**src/rtl/ndma_read_mgr.sv**
```systemverilog
// Single-outstanding OBI read manager: accepts read commands, issues them on the
// bus one at a time and buffers returned words in a small FIFO for the consumer.
module ndma_read_mgr #(
  parameter int DEPTH = 2
) (
  input  logic        clk_i,
  input  logic        rst_i,
  input  logic        req_i,
  input  logic [31:0] addr_i,
  output logic        ack_o,
  output logic [31:0] data_o,
  output logic        valid_o,
  input  logic        ready_i,
  output logic        busy_o,
  output logic        err_o,
  input  logic        err_clr_i,
  output logic        read_mgr_req,
  output logic [31:0] read_mgr_addr,
  output logic        read_mgr_we,
  output logic [3:0]  read_mgr_be,
  output logic [31:0] read_mgr_wdata,
  input  logic        read_mgr_gnt,
  input  logic        read_mgr_rvalid,
  input  logic [31:0] read_mgr_rdata,
  input  logic        read_mgr_err,
  output logic [1:0]  state_o
);

  localparam int PW = $clog2(DEPTH);
  localparam int CW = PW + 1;

  localparam logic [1:0] IDLE = 2'd0;
  localparam logic [1:0] ADDR = 2'd1;
  localparam logic [1:0] DATA = 2'd2;

  // Handshakes: a command transfers when req_i & ack_o; a word leaves the FIFO
  // when valid_o & ready_i; the bus request phase ends on read_mgr_req & gnt.
  logic [1:0]    state;
  logic [31:0]   addr_q;
  logic [31:0]   mem [DEPTH];
  logic [PW-1:0] wptr;
  logic [PW-1:0] rptr;
  logic [CW-1:0] count;
  logic          push;
  logic          pop;
  logic [CW:0]   fill_after;

  assign push = (state == DATA) && read_mgr_rvalid;
  assign pop  = valid_o && ready_i;

  // Occupancy once the in-flight response lands, accounting for a same-cycle pop.
  assign fill_after = {1'b0, count} + (CW+1)'(1) - (CW+1)'(pop);

  always_comb begin
    ack_o = 1'b0;
    if (state == IDLE)
      ack_o = req_i && (count < CW'(DEPTH));
    else if (state == DATA)
      ack_o = read_mgr_rvalid && req_i && (fill_after < (CW+1)'(DEPTH));
  end

  assign read_mgr_req   = (state == ADDR);
  assign read_mgr_addr  = addr_q;
  assign read_mgr_we    = 1'b0;
  assign read_mgr_be    = 4'hF;
  assign read_mgr_wdata = 32'h0;

  assign data_o  = mem[rptr];
  assign valid_o = (count != '0);
  assign busy_o  = (state != IDLE) || (count != '0);
  assign state_o = state;

  always_ff @(posedge clk_i or posedge rst_i) begin
    if (rst_i) begin
      state  <= IDLE;
      addr_q <= 32'h0;
    end else begin
      if (ack_o)
        addr_q <= addr_i;
      case (state)
        IDLE:    if (ack_o) state <= ADDR;
        ADDR:    if (read_mgr_gnt) state <= DATA;
        DATA:    if (read_mgr_rvalid) state <= ack_o ? ADDR : IDLE;
        default: state <= IDLE;
      endcase
    end
  end

  always_ff @(posedge clk_i or posedge rst_i) begin
    if (rst_i) begin
      wptr  <= '0;
      rptr  <= '0;
      count <= '0;
      for (int i = 0; i < DEPTH; i++)
        mem[i] <= 32'h0;
    end else begin
      if (push) begin
        mem[wptr] <= read_mgr_rdata;
        wptr      <= wptr + PW'(1);
      end
      if (pop)
        rptr <= rptr + PW'(1);
      case ({push, pop})
        2'b10:   count <= count + CW'(1);
        2'b01:   count <= count - CW'(1);
        default: count <= count;
      endcase
    end
  end

  // Set has priority over clear so a fresh error is never lost.
  always_ff @(posedge clk_i or posedge rst_i) begin
    if (rst_i)
      err_o <= 1'b0;
    else if (push && read_mgr_err)
      err_o <= 1'b1;
    else if (err_clr_i)
      err_o <= 1'b0;
  end

endmodule

```
**config.mk**
```make
export PLATFORM = ihp-sg13g2
export DESIGN_NAME = ndma_read_mgr
export DESIGN_NICKNAME = d
export VERILOG_FILES = /design/src/rtl/ndma_read_mgr.sv
export SDC_FILE = /design/constraint.sdc
export NUM_CORES = 1
export LEC_CHECK = 0
export ABC_CLOCK_PERIOD_IN_PS = 4510
export BUFFER_PORTS_ARGS = -buffer_cell sg13g2_buf_2
export CAP_MARGIN = 30
export CORE_MARGIN = 20
export CORE_UTILIZATION = 54
export DETAILED_ROUTE_END_ITERATION = 8
export GPL_ROUTABILITY_DRIVEN = 1
export HOLD_SLACK_MARGIN = 0.03
export PLACE_DENSITY = 0.83
export SLEW_MARGIN = 20
export SYNTH_ARGS = -nofsm -noshare
export SYNTH_HDL_FRONTEND = slang
export SYNTH_SLANG_ARGS = --single-unit
```
**constraint.sdc**
```tcl
create_clock -name clk_i -period 4.51 [get_ports clk_i]
set_input_delay 0.902 -clock clk_i [delete_from_list [all_inputs] [get_ports clk_i]]
set_output_delay 0.902 -clock clk_i [all_outputs]
set_load 0.02 [all_outputs]
```
== Word-level counts from Yosys, hierarchy flattened ==
Index checks and enable logic that the tools add are counted.
Cells by class
  $add $sub $neg: 6
  $mul: 0
  div/mod/pow operators: 0
  magnitude comparators: 5
  equal/unequal tests: 7
  shift operators: 0
  muxes and demuxes: 16
  bitwise logic cells: 2
  reductions and logical operators: 14
Operators by type and width (count)
  2-to-1 mux 32 bit: 4
  bitwise mux 64 bit: 1
  demux 32 bit (select 1 bit): 1
  nonzero test 2 bit: 4
  logical AND 1 bit: 7
  2-to-1 mux 2 bit: 3
  one-hot mux 2 bit (3 select lines): 1
  2-to-1 mux 1 bit: 5
  equality test 2 x 1 -> 1 bit, second input constant: 2
  equality test 2 bit, second input constant: 2
  >= comparator 2 bit, second input constant: 2
  inequality test 2 bit, second input constant: 2
  inverter 1 -> 2 bit: 2
  one-hot mux 2 bit (2 select lines): 1
  adder 2 x 1 -> 3 bit, second input constant: 1
  less-than comparator 3 x 2 -> 1 bit, second input constant: 1
  AND reduction 3 bit: 1
  subtractor 3 x 1 -> 3 bit: 1
  adder 1 bit, second input constant: 2
  adder 2 x 1 -> 2 bit, second input constant: 1
  logical NOT 2 bit: 1
  less-than comparator 2 x 1 -> 1 bit, second input constant: 1
  less-than comparator 2 bit, second input constant: 1
  inequality test 2 x 1 -> 1 bit, second input constant: 1
  2 further kinds: 2
Word-level totals
  bits in registers: 103
  bits in latches: 0
  bits in writable memories: 0
  memory bits (read-only): 0
  bits of input ports: 72
  output and inout port bits: 108
  logic and storage cells: 58
  memories kept: 0

== Longest topological paths before layout ==
Gate-level depths: netlist (run 1).
  depth in word-level cells: 10
  mapped depth: 6
  gate-level depth less buffers: 4

== Least setup slack after synthesis (run 1) ==
OpenSTA, ideal clock, no wires.
  path kind: input to output
  start: input port ready_i
  end: output port ack_o
  arrival time: 1393 ps
  required time: 3608 ps
  setup slack: 2215 ps
  stages: 6
  path buffers: 2
  cells stage by stage: nor2b_1 > o21ai_1 > nand3_1 > buf_4 > buf_8 > inv_1
Between the ends
  longest elaborated chain between the ends: 6
Ends and longest elaborated chain
  from (decl): RTL line 13  | input logic ready_i,
  logical AND 1 bit: RTL line 49  | assign pop = valid_o && ready_i;
  subtractor 3 x 1 -> 3 bit: RTL line 52  | assign fill_after = {1'b0, count} + (CW+1)'(1) - (CW+1)'(pop);
  less-than comparator 3 x 2 -> 1 bit: RTL line 59  | ack_o = read_mgr_rvalid && req_i && (fill_after < (CW+1)'(DEPTH));
  logical AND 1 bit: RTL line 59
  2-to-1 mux 1 bit: RTL line 58  | else if (state == DATA)
  2-to-1 mux 1 bit: RTL line 56  | if (state == IDLE)
  to (decl): RTL line 10  | output logic ack_o,
Every way passes these cells.

== Worst setup path after layout (run 1) ==
  start: register rptr
  end: output port data_o[18]
Between the ends
  longest elaborated chain between the ends: 4
Ends and longest elaborated chain
  from (decl): RTL line 42  | logic [PW-1:0] rptr;
  from (signal assigned): RTL line 102  | rptr <= rptr + PW'(1);
  inverter 1 -> 2 bit (not written as such): RTL line 68  | assign data_o = mem[rptr];
  2-to-1 mux 32 bit (not written as such) (3 in a row): RTL line 68
  to (decl): RTL line 11  | output logic [31:0] data_o,
Every way passes these cells. The select of a mux whose other input is x is not followed.

==> insert_results.sql, run 1 <==
INSERT INTO impl_metrics (metric_group, metric, value, unit) VALUES
('run', 'max-cap-violations', '0', ''),
('pwr', 'ir_worst_vdd', '3.49', 'mV'),
('pwr', 'power_switching', '0.000899', 'W'),
('floorplanning', 'fp.dieH', '164', 'microns'),
('clock_network', 'clk_path_buf_depth', '2', ''),
('pwr', 'power.share.sequential', '54.9', '%'),
('logic_synthesis', 'netlist.area_leader.share', '60.7', '%'),
('place', 'io_buffer_count', '142', ''),
('clock_network', 'tritoncts.num_buffers', '17', ''),
('timing', 'final.period_utilization', '57.3', '%'),
('grt', 'global_route.usage.total', '7.78', '%'),
('timing', 'tightest_slew', '0.307', 'ns'),
('worst_setup_path', 'reg2regPathDepth', '7', ''),
('grt', 'grt-ovfl-total', '0', ''),
('logic_synthesis', 'synth_top_flop_cell', 'dfrbpq_1', ''),
('timing', 'timing.final.hold_violations', '0', ''),
('clock_network', 'cts.reportedPaths.clkPinSlew', '0.04', 'ns'),
('layout', 'post_route_cells_drive_above_1_share', '33.2', '%'),
('hold_path', 'hold_crit_class', 'flip-flop to flip-flop', ''),
('logic_synthesis', 'synth_area_leader_cell', 'dfrbpq_1', ''),
('pwr', 'internal-power', '0.00271', 'W'),
('clock_network', 'cts_tree', 'done', ''),
('clock_network', 'cts.sinks', '103', ''),
('place', 'gp_congestion', '0.607', ''),
('drt', 'initialDrtViolationCount', '153', ''),
('pwr', 'power.share.combinational', '31.6', '%'),
('worst_setup_path', 'setup.worst_path.end_class', 'output port', ''),
('run_status', 'violations', 'fanout limit', ''),
('pwr', 'power_leakage', '389', 'nW'),
('logic_synthesis', 'ys_ff_latch', '103', ''),
('timing', 'clock.fmax', '387', 'MHz'),
('drt', 'drt.antenna.violating_nets', '0', ''),
('worst_setup_path', 'worstSetupStartpointType', 'flip-flop', ''),
('floorplanning', 'tap-cell-count', '0', ''),
('grt', 'antenna_found_initial', '0', ''),
('grt', 'global_route_wire_length_before_repair', '22.7', 'mm'),
('layout', 'num_antenna_cells', '0', ''),
('timing', 'finalClockSkew', '0.00412', 'ns'),
('pwr', 'switching_share', '24.9', '%'),
('drt', 'number_of_optimization_iterations_in_the_first_detailed_route_pass', '4', ''),
('clock_network', 'cts_hold_buffers', '0', ''),
('layout', 'layout.nets', '568', ''),
('logic_synthesis', 'synth.yosys.warnings', '1', ''),
('drt', 'detail_route.drc_violations', '0', ''),
('layout', 'syn2layout_area_growth', '19.4', '%'),
('logic_synthesis', 'synth-seq-area-share', '60.7', '%'),
('floorplanning', 'core.rowCount', '32', ''),
('clock_network', 'cts.repair.resized', '0', ''),
('drt', 'routed_wl', '15.5', 'mm'),
('clock_network', 'root_driver', 'buf_4', ''),
('pwr', 'share_clk_of_total_power', '13.5', '%'),
('timing', 'grt_setup_unrepaired', 'no', ''),
('floorplanning', 'boundaryPins', '180', ''),
('layout', 'most-common-layout-cells', '142 x buf_2, 126 x mux2_1, 103 x dfrbpq_1', ''),
('layout', 'mostFrequentLayoutCell', 'buf_2', ''),
('timing', 'timing.final.crit_period', '2.58', 'ns'),
('timing', 'number_of_max_fanout_violations_in_the_final_report', '1', ''),
('logic_synthesis', 'synthTopCellsByArea', 'dfrbpq_1 61%, mux2_1 28%, buf_1 3.6%', ''),
('floorplanning', 'die_area', '0.0269', 'sq mm'),
('drt', 'vias', '2809', ''),
('pwr', 'design_power_total', '0.00361', 'W'),
('clock_network', 'cts_setup_buffers', '0', ''),
('worst_setup_path', 'path_max_fanout', '8', ''),
('drt', 'wire_length_per_cell_after_detailed_routing', '30.8', 'microns'),
('logic_synthesis', 'syn-cell-area', '0.00831', 'sq mm'),
('run_status', 'outcome', 'finished with violations', ''),
('clock_network', 'cts-htree-levels', '4', ''),
('timing', 'max-slew-margin-rel', '87.7', '%'),
('timing', 'setup_tns', '0', 'ns'),
('layout', 'fillCellCount', '682', ''),
('drt', 'viasPerCell', '5.58', '');
## synthesized netlist by cell type (2+ instances only)
cell type  number
buf_16          3
buf_8           7
o21ai_1         4
mux2_2          2
and2_2          2
inv_1           8
mux2_1        126
buf_1          41
nand3_1         2
nor2b_1         2
dfrbpq_1      103
xnor2_1         3
nand2_1         3
## per-stage QoR
stage / instance area [sq um] / setup slack (ns) / instances / hold slack (ns)
final: 9920 / 1.93 / 503 / 0.305
after global routing: 9920 / 1.77 / 503 / 0.324
after CTS: 9920 / 1.88 / 503 / 0.309
after detailed placement: 9480 / 2.01 / 477 / 0.296
after global placement: 9480 / 2.04 / 477 / 0.292
after floorplan: 8570 / 1.63 / 354 / 0.280
## state kept, by name, summed over array words and instances, names as in the netlist
register / count
rptr: 1
count: 2
wptr: 1
state_o: 2
mem: 64
err_o: 1
read_mgr_addr: 32
## power by group through the flow
stage                     logic, W  registers [W]  clock network [W]
after floorplan           0.000723        0.00204                  0
after global placement     0.00114        0.00198                  0
after detailed placement   0.00115        0.00200                  0
after CTS                  0.00116        0.00199           0.000499
after global routing       0.00122        0.00202           0.000531
final                      0.00114        0.00198           0.000488
## kinds of logic (layout without fill, tap and decap cells)
family | after synthesis | count (layout) | share of synthesized area, %
other | 2 | 37 | 0.175
AOI/OAI and AO/OA | 6 | 6 | 0.676
DFF | 103 | 103 | 60.7
and+or+nand+nor | 17 | 17 | 2.03
xor gates and xnor gates | 3 | 3 | 0.524
muxes | 128 | 128 | 28.0
buffers and inverters | 60 | 209 | 7.90
## critical path: stages, from the launching register on
cell and delay (ns):
dfrbpq_1 0.29, buf_1 0.25, buf_1 0.24, buf_1 0.25, mux2_1 0.21, buf_2 0.10
## final timing paths
check	end	slack, ns	from
worst max register to register	mem[37]	2.96	state_o[1]
max in group asynchronous	mem[44]	2.67	rst_i
worst max-delay path	data_o[18]	1.93	rptr
worst min-delay path	wptr	0.31	wptr
min in group asynchronous	read_mgr_addr[1]	0.91	rst_i
worst min register to register	wptr	0.31	wptr
## layout make-up
type / count / area [sq um] / share of cell area, %
clock inverters: 9 / 49.0 / 0.494
multi-input cells: 154 / 2590 / 26.2
flip-flops and latches: 103 / 5050 / 50.9
repair buffers: 175 / 1530 / 15.4
tie cells: 37 / 269 / 2.71
clock buffers: 17 / 392 / 3.95
inverters: 8 / 43.5 / 0.439
## per-layer routing
metal	vias to the layer above	GRT usage [%]	wire length (microns)
Metal5	-	0	0
Metal4	0	0	235
Metal3	31	12.4	6710
Metal1	1474	-	-
Metal2	1304	19.6	8550
(Power assumes the default switching activity.)
==> run 2: changes to the inputs <==
ABC_AREA = 1   (was unset)
ABC_CLOCK_PERIOD_IN_PS = 2400   (was 4510)
CORE_UTILIZATION = 51   (was 54)
PLACE_DENSITY = 0.78   (was 0.83)
clock period = 2.4 ns   (was 4.51 ns; I/O delays follow)
==> run 2 against run 1 <==
- the run still ends with fanout limit unresolved
- global-route usage rose by 0.76 points
- via count rose by 33%
- first-iteration DRC count rose by 2.0%
- final area rose by 5.6%
- die area rose by 8.6%
- sequential cell count did not move
- clock skew rose by 0.0064 ns
- register-to-register slack got worse by 2.0 ns
==> insert_results.sql, run 2 <==
INSERT INTO impl_metrics (metric_group, metric, value, unit) VALUES
('floorplanning', 'die_area', '0.0292', 'sq mm'),
('run_status', 'violations', 'fanout limit', ''),
('drt', 'detail_route.drc_violations', '0', ''),
('hold_path', 'hold_crit_class', 'primary input to flip-flop', ''),
('worst_setup_path', 'path_common_cell', 'buf_2', ''),
('place', 'io_buffer_count', '142', ''),
('worst_setup_path', 'critical_path_required', '1.92', 'ns'),
('worst_setup_path', 'rrSetupSlack', '0.98', 'ns'),
('logic_synthesis', 'netlist_top_cells_count', '103 x dfrbpq_1, 85 x nand2_1, 66 x o21ai_1', ''),
('logic_synthesis', 'syn_area_per_cell', '17.7', 'sq um'),
('pwr', 'power.share.sequential', '53.9', '%'),
('clock_network', 'cts.repair.resized', '0', ''),
('layout', 'largest_register_ff_count', '64', ''),
('pwr', 'share_clk_of_total_power', '13.7', '%'),
('worst_setup_path', 'critical_path_arrival', '1.42', 'ns'),
('grt', 'first_global_vias', '4030', ''),
('worst_setup_path', 'reg2regPathDepth', '9', ''),
('grt', 'antenna_found_initial', '0', ''),
('drt', 'wire_length_per_cell_after_detailed_routing', '26.5', 'microns'),
('worst_setup_path', 'worstSetupStartpointType', 'flip-flop', ''),
('timing', 'timing.final.crit_period', '1.90', 'ns'),
('logic_synthesis', 'netlist.area_leader.share', '57.7', '%'),
('worst_setup_path', 'critical-path-slowest-cell', 'dfrbpq_1', ''),
('worst_setup_path', 'critical-path-max-stage-delay', '0.32', 'ns'),
('clock_network', 'cts_hold_buffers', '0', ''),
('pwr', 'design_power_total', '0.00682', 'W'),
('drt', 'vias', '3732', ''),
('layout', 'syn2layout_area_growth', '19.7', '%'),
('logic_synthesis', 'ys_ff_latch', '103', ''),
('clock_network', 'cts_tree', 'done', ''),
('timing', 'max-slew-margin-rel', '90.0', '%'),
('place', 'dp_hpwl', '14.8', 'mm'),
('grt', 'grt-ovfl-total', '0', ''),
('pwr', 'power.density_cell_area', '651', 'mW/mm^2'),
('worst_setup_path', 'timing.rr.end', 'mem[56]', ''),
('timing', 'tightest_slew', '0.251', 'ns'),
('drt', 'drt.antenna.violating_nets', '0', ''),
('logic_synthesis', 'yosysMostFrequentCell', 'dfrbpq_1', ''),
('drt', 'routed_wl', '18.1', 'mm'),
('logic_synthesis', 'synth.yosys.warnings', '1', ''),
('floorplanning', 'start_util', '53.7', '%'),
('clock_network', 'cts.reportedPaths.clkPinSlew', '0.04', 'ns'),
('logic_synthesis', 'syn-cell-area', '0.00875', 'sq mm'),
('floorplanning', 'core.rowCount', '33', ''),
('timing', 'timing_max_transition_violations_final', '0', ''),
('floorplanning', 'boundaryPins', '180', ''),
('logic_synthesis', 'synth_area_leader_cell', 'dfrbpq_1', ''),
('clock_network', 'cts_setup_buffers', '0', ''),
('layout', 'layout.nets', '749', ''),
('timing', 'setup_tns', '0', 'ns'),
('timing', 'timing.final.hold_violations', '0', ''),
('clock_network', 'clk_path_buf_depth', '2', ''),
('pwr', 'ir_worst_vdd', '11.2', 'mV'),
('drt', 'viasPerCell', '5.46', ''),
('grt', 'global_route.usage.total', '8.54', '%'),
('worst_setup_path', 'critical_path.n_buffers_inverters', '3', ''),
('place', 'gp_congestion', '0.582', ''),
('pwr', 'power.share.combinational', '32.4', '%'),
('worst_setup_path', 'crit_path_cell_trace', 'buf_2 > buf_1 > mux2_1 > buf_2', ''),
('clock_network', 'cts-htree-levels', '4', ''),
('timing', 'number_of_max_fanout_violations_in_the_final_report', '1', ''),
('logic_synthesis', 'synth_top_flop_cell', 'dfrbpq_1', ''),
('drt', 'initialDrtViolationCount', '156', ''),
('floorplanning', 'tap-cell-count', '0', ''),
('logic_synthesis', 'synthTopCellsByArea', 'dfrbpq_1 58%, nand2_1 7.1%, o21ai_1 6.8%', ''),
('logic_synthesis', 'yosysUniqueCellTypes', '24', ''),
('run_status', 'outcome', 'finished with violations', ''),
('floorplanning', 'placeable_core_area', '0.0163', 'sq mm'),
('floorplanning', 'fp.dieH', '171', 'microns'),
('layout', 'mostFrequentLayoutCell', 'buf_2', ''),
('floorplanning', 'dieWidth', '171', 'microns'),
('hold_path', 'worst_hold_path_startpoint', 'err_clr_i', ''),
('layout', 'num_antenna_cells', '0', ''),
('drt', 'number_of_optimization_iterations_in_the_first_detailed_route_pass', '4', ''),
('worst_setup_path', 'setup.worst_path.end_class', 'output port', ''),
('worst_setup_path', 'worst_path_dominant_cell_family', 'buffers and inverters', ''),
('pwr', 'power_switching', '0.00199', 'W'),
('clock_network', 'cts.sinks', '103', ''),
('worst_setup_path', 'path_max_fanout', '8', ''),
('layout', 'registers.top_by_ff_count', 'mem', ''),
('timing', 'grt_setup_unrepaired', 'no', ''),
('layout', 'most-common-layout-cells', '143 x buf_2, 103 x dfrbpq_1, 85 x nand2_1', ''),
('pwr', 'switching_share', '29.1', '%'),
('clock_network', 'tritoncts.num_buffers', '17', ''),
('timing', 'clock.fmax', '526', 'MHz'),
('pwr', 'power_leakage', '428', 'nW'),
('grt', 'global_route_wire_length_before_repair', '27.8', 'mm'),
('worst_setup_path', 'critPathKind', 'flip-flop to output port', ''),
('worst_setup_path', 'crit_start', 'rptr', ''),
('timing', 'finalClockSkew', '0.0105', 'ns'),
('layout', 'post_route_cells_drive_above_1_share', '31.4', '%'),
('timing', 'fin_worst_hold_slack', '0.284', 'ns'),
('clock_network', 'worst_skew_pair.late_latency', '0.34', 'ns'),
('layout', 'final_cell_area', '0.0105', 'sq mm'),
('clock_network', 'root_driver', 'buf_4', ''),
('logic_synthesis', 'syn_inst_count', '495', ''),
('grt', 'pin_count_of_the_biggest_net_entering_global_routing', '17', ''),
('timing', 'final.period_utilization', '79.2', '%'),
('pwr', 'internal-power', '0.00483', 'W'),
('timing', 'report.final.setup_viol', '0', ''),
('hold_path', 'hold_end', 'err_o', ''),
('worst_setup_path', 'worst_r2r_startpoint', 'state_o[1]', ''),
('hold_path', 'worstHoldPathCells', '2', ''),
('run', 'max-cap-violations', '0', ''),
('logic_synthesis', 'synth-seq-area-share', '57.7', '%'),
('place', 'placedInstanceArea', '0.0100', 'sq mm');
==> run 2: cell type report <==
class / count / area, sq um
Sequential cell: 103 / 5050
Multi-Input combinational cell: 283 / 2820
Inverter: 42 / 234
Clock inverter: 9 / 49.0
Timing Repair Buffer: 193 / 1660
Fill cell: 836 / 5810
Clock buffer: 17 / 392
Tie cell: 37 / 269
==> run 2: worst max path at each step <==
stage          cells past startpoint  slack, ns        end
5_1_grt                            4       0.39  data_o[3]
4_1_cts                            4       0.46  data_o[3]
2_1_floorplan                      1       0.81   count[0]
6_report                           4       0.50  data_o[3]
3_5_place_dp                       8       0.76    mem[56]
3_3_place_gp                       8       0.82    mem[56]
==> run 2: through the flow <==
| step | util (%) | cells | worst slack, ns |
|---|---|---|---|
| finish | 64.3 | 684 | 0.500 |
| global route | 64.3 | 684 | 0.386 |
| CTS | 64.3 | 684 | 0.461 |
| detailed placement | 61.6 | 658 | 0.764 |
| global placement | 61.6 | 658 | 0.823 |
| floorplan | - | 530 | 0.811 |
==> run 2: logic make-up (layout without fill, tap and decap cells) <==
group	after synthesis	after routing	synth area share, %
flops	103	103	57.7
buf+inv	107	261	9.87
other cells	2	37	0.166
mux	32	32	6.64
xor+xnor	5	5	0.830
compound gates	68	68	7.09
simple gates	178	178	17.7
==> run 2: power by group through the flow <==
stage | logic (W) | clock network [W] | registers [W]
3_5_place_dp | 0.00223 | 0 | 0.00370
2_1_floorplan | 0.00136 | 0 | 0.00377
3_3_place_gp | 0.00215 | 0 | 0.00368
6_report | 0.00221 | 0.000933 | 0.00368
4_1_cts | 0.00223 | 0.000949 | 0.00368
5_1_grt | 0.00241 | 0.00101 | 0.00373
==> run 2: metal layers <==
metal | routed length (microns) | part of all wire, % | global-route usage, %
Metal2 | 9940 | 55 | 21.8
Metal3 | 7850 | 43 | 13.1
Metal4 | 325 | 1.8 | 0.347
Metal5 | 6 | 0.033 | 0
==> run 3: changes to the inputs <==
ABC_AREA = 0   (was 1)
ABC_CLOCK_PERIOD_IN_PS = 2000   (was 2400)
PLACE_DENSITY = 0.79   (was 0.78)
clock period = 2 ns   (was 2.4 ns; I/O delays follow)
==> run 3 against run 2 <==
- the run still ends with fanout limit unresolved
- critical path type unchanged
- critical path depth unchanged
- first-iteration DRC count down 46%
- via count down 25%
- combinational power up 19%
- non-clock buffer count down 5
- final cell count down 25%
- global-route usage down 0.96 points
- core utilization down 1.1 points
- routed wire length down 14%
- register-to-register slack worse by 0.30 ns
==> insert_results.sql, run 3 (synthesized netlist as in run 1, its figures left out) <==
INSERT INTO impl_metrics (metric_group, metric, value, unit) VALUES
('timing', 'clock.fmax', '599', 'MHz'),
('pwr', 'power.share.combinational', '32.0', '%'),
('floorplanning', 'core.rowCount', '33', ''),
('place', 'gp_congestion', '0.610', ''),
('timing', 'timing.final.hold_violations', '0', ''),
('clock_network', 'cts-htree-levels', '4', ''),
('pwr', 'internal-power', '0.00615', 'W'),
('clock_network', 'tritoncts.num_buffers', '17', ''),
('worst_setup_path', 'crit_path_cell_trace', 'buf_8 > buf_1 > mux2_1 > buf_2', ''),
('worst_setup_path', 'timing.rr.end', 'mem[8]', ''),
('drt', 'detail_route.drc_violations', '0', ''),
('timing', 'max-slew-margin-rel', '90.5', '%'),
('layout', 'multi_input_area', '0.00259', 'sq mm'),
('worst_setup_path', 'critical_path_arrival', '1.27', 'ns'),
('layout', 'finalNonFillerCells', '516', ''),
('place', 'placedCellCount', '490', ''),
('pwr', 'power.density_cell_area', '816', 'mW/mm^2'),
('layout', 'syn2layout_area_growth', '20.7', '%'),
('floorplanning', 'start_util', '52.4', '%'),
('timing', 'setup_tns', '0', 'ns'),
('drt', 'viasPerCell', '5.41', ''),
('pwr', 'power_switching', '0.00204', 'W'),
('place', 'dp_hpwl', '12.9', 'mm'),
('worst_setup_path', 'critical-path-max-stage-delay', '0.30', 'ns'),
('timing', 'timing.final.crit_period', '1.67', 'ns'),
('layout', 'layout.nets', '581', ''),
('run_status', 'outcome', 'finished with violations', ''),
('pwr', 'ir_worst_vdd', '9.67', 'mV'),
('grt', 'global_route_wire_length_before_repair', '23.5', 'mm'),
('run_status', 'violations', 'fanout limit', ''),
('clock_network', 'worst_skew_pair.late_latency', '0.33', 'ns'),
('drt', 'initialDrtViolationCount', '85', ''),
('clock_network', 'cts_tree', 'done', ''),
('worst_setup_path', 'worstSetupStartpointType', 'flip-flop', ''),
('hold_path', 'worstHoldPathCells', '2', ''),
('clock_network', 'root_driver', 'buf_4', ''),
('layout', 'post_route_cells_drive_above_1_share', '32.8', '%'),
('layout', 'ff_latch_area', '0.00505', 'sq mm'),
('timing', 'report.final.setup_viol', '0', ''),
('hold_path', 'worst_hold_path_startpoint', 'read_mgr_gnt', ''),
('worst_setup_path', 'reg2regPathDepth', '5', ''),
('layout', 'num_antenna_cells', '0', ''),
('worst_setup_path', 'critical-path-slowest-cell', 'dfrbpq_1', ''),
('grt', 'antenna_found_initial', '0', ''),
('timing', 'tightest_slew', '0.239', 'ns'),
('grt', 'pin_count_of_the_biggest_net_entering_global_routing', '17', ''),
('layout', 'most-common-layout-cells', '142 x buf_2, 126 x mux2_1, 103 x dfrbpq_1', ''),
('hold_path', 'hold_end', 'state_o[0]', ''),
('layout', 'mostFrequentLayoutCell', 'buf_2', ''),
('timing', 'grt_setup_unrepaired', 'no', ''),
('clock_network', 'cts.sinks', '103', ''),
('place', 'io_buffer_count', '142', ''),
('drt', 'routed_wl', '15.7', 'mm'),
('worst_setup_path', 'critical_path_required', '1.60', 'ns'),
('timing', 'final.period_utilization', '83.4', '%'),
('clock_network', 'clk_path_buf_depth', '2', ''),
('timing', 'number_of_max_fanout_violations_in_the_final_report', '1', ''),
('pwr', 'power.share.sequential', '54.5', '%'),
('worst_setup_path', 'worst_path_dominant_cell_family', 'buffers and inverters', ''),
('clock_network', 'cts_hold_buffers', '0', ''),
('floorplanning', 'boundaryPins', '180', ''),
('clock_network', 'cts.repair.resized', '0', ''),
('floorplanning', 'fp.dieH', '168', 'microns'),
('hold_path', 'hold_crit_class', 'primary input to flip-flop', ''),
('worst_setup_path', 'setup.worst_path.end_class', 'output port', ''),
('worst_setup_path', 'rrSetupSlack', '0.68', 'ns'),
('layout', 'largest_register_ff_count', '64', ''),
('floorplanning', 'tap-cell-count', '0', ''),
('run', 'max-cap-violations', '0', ''),
('pwr', 'power_leakage', '434', 'nW'),
('worst_setup_path', 'critPathKind', 'flip-flop to output port', ''),
('drt', 'vias', '2790', ''),
('timing', 'finalClockSkew', '0.00340', 'ns'),
('floorplanning', 'die_area', '0.0281', 'sq mm'),
('floorplanning', 'dieWidth', '168', 'microns'),
('layout', 'fillCellCount', '776', ''),
('grt', 'global_route.usage.total', '7.58', '%'),
('timing', 'timing_max_transition_violations_final', '0', ''),
('grt', 'grt-ovfl-total', '0', ''),
('grt', 'first_global_vias', '3277', ''),
('worst_setup_path', 'path_max_fanout', '8', ''),
('drt', 'drt.antenna.violating_nets', '0', ''),
('drt', 'number_of_optimization_iterations_in_the_first_detailed_route_pass', '4', ''),
('drt', 'wire_length_per_cell_after_detailed_routing', '30.3', 'microns'),
('layout', 'registers.top_by_ff_count', 'mem', ''),
('clock_network', 'cts.reportedPaths.clkPinSlew', '0.03', 'ns'),
('worst_setup_path', 'worst_r2r_startpoint', 'state_o[1]', ''),
('floorplanning', 'placeable_core_area', '0.0159', 'sq mm'),
('pwr', 'switching_share', '24.9', '%'),
('clock_network', 'cts_setup_buffers', '0', ''),
('pwr', 'share_clk_of_total_power', '13.4', '%'),
('worst_setup_path', 'critical_path.n_buffers_inverters', '3', '');
run 3: cell count changes in the layout (fill, tap and decap cells not counted), moves of 5 or more:
cell     change
nand3_1     -31
nand2_1     -82
buf_1        -5
mux2_1      +94
o21ai_1     -62
nand2_2     -50
inv_1       -32
run 3: worst max path at each step:
stage	start	endpoint	slack (ns)	cells past startpoint
floorplan	rst_i	count[0]	0.49	1
global placement	ready_i	read_mgr_addr[30]	0.54	7
detailed placement	ready_i	read_mgr_addr[29]	0.48	7
CTS	rptr	data_o[12]	0.29	4
global route	rptr	data_o[28]	0.23	4
finish	rptr	data_o[12]	0.33	4
run 3: power groups by stage:
stage | combinational [W] | clock, W | sequential, W
global route | 0.00282 | 0.00120 | 0.00455
floorplan | 0.00163 | 0 | 0.00459
global placement | 0.00261 | 0 | 0.00449
CTS | 0.00266 | 0.00112 | 0.00448
finish | 0.00262 | 0.00110 | 0.00447
detailed placement | 0.00265 | 0 | 0.00450
run 3: stage by stage:
| stage | total power [W] | hold slack (ns) | setup slack (ns) | area, sq um | util (%) |
|---|---|---|---|---|---|
| after detailed placement | 0.00715 | 0.297 | 0.483 | 9590 | 60.5 |
| after global routing | 0.00856 | 0.210 | 0.227 | 10000 | 63.2 |
| after floorplan | 0.00622 | 0.280 | 0.491 | 8570 | - |
| after CTS | 0.00826 | 0.215 | 0.292 | 10000 | 63.2 |
| after global placement | 0.00710 | 0.291 | 0.544 | 9590 | 60.5 |
| final | 0.00819 | 0.230 | 0.332 | 10000 | 63.2 |
run 3: cell type report:
cell class / instances / share of cell area [%]
Sequential cell: 103 / 50.3
Clock inverter: 9 / 0.488
Multi-Input combinational cell: 154 / 25.9
Inverter: 8 / 0.452
Timing Repair Buffer: 188 / 16.3
Tie cell: 37 / 2.68
Clock buffer: 17 / 3.91
run 3: layer usage:
| layer | vias to the layer above | part of all wire [%] | wire, microns | GRT usage, % |
|---|---|---|---|---|
| Metal2 | 1277 | 54 | 8470 | 18.5 |
| Metal3 | 15 | 45 | 7080 | 12.5 |
| Metal1 | 1498 | - | - | - |
| Metal5 | - | 0 | 0 | 0 |
| Metal4 | 0 | 0.72 | 113 | 0 |
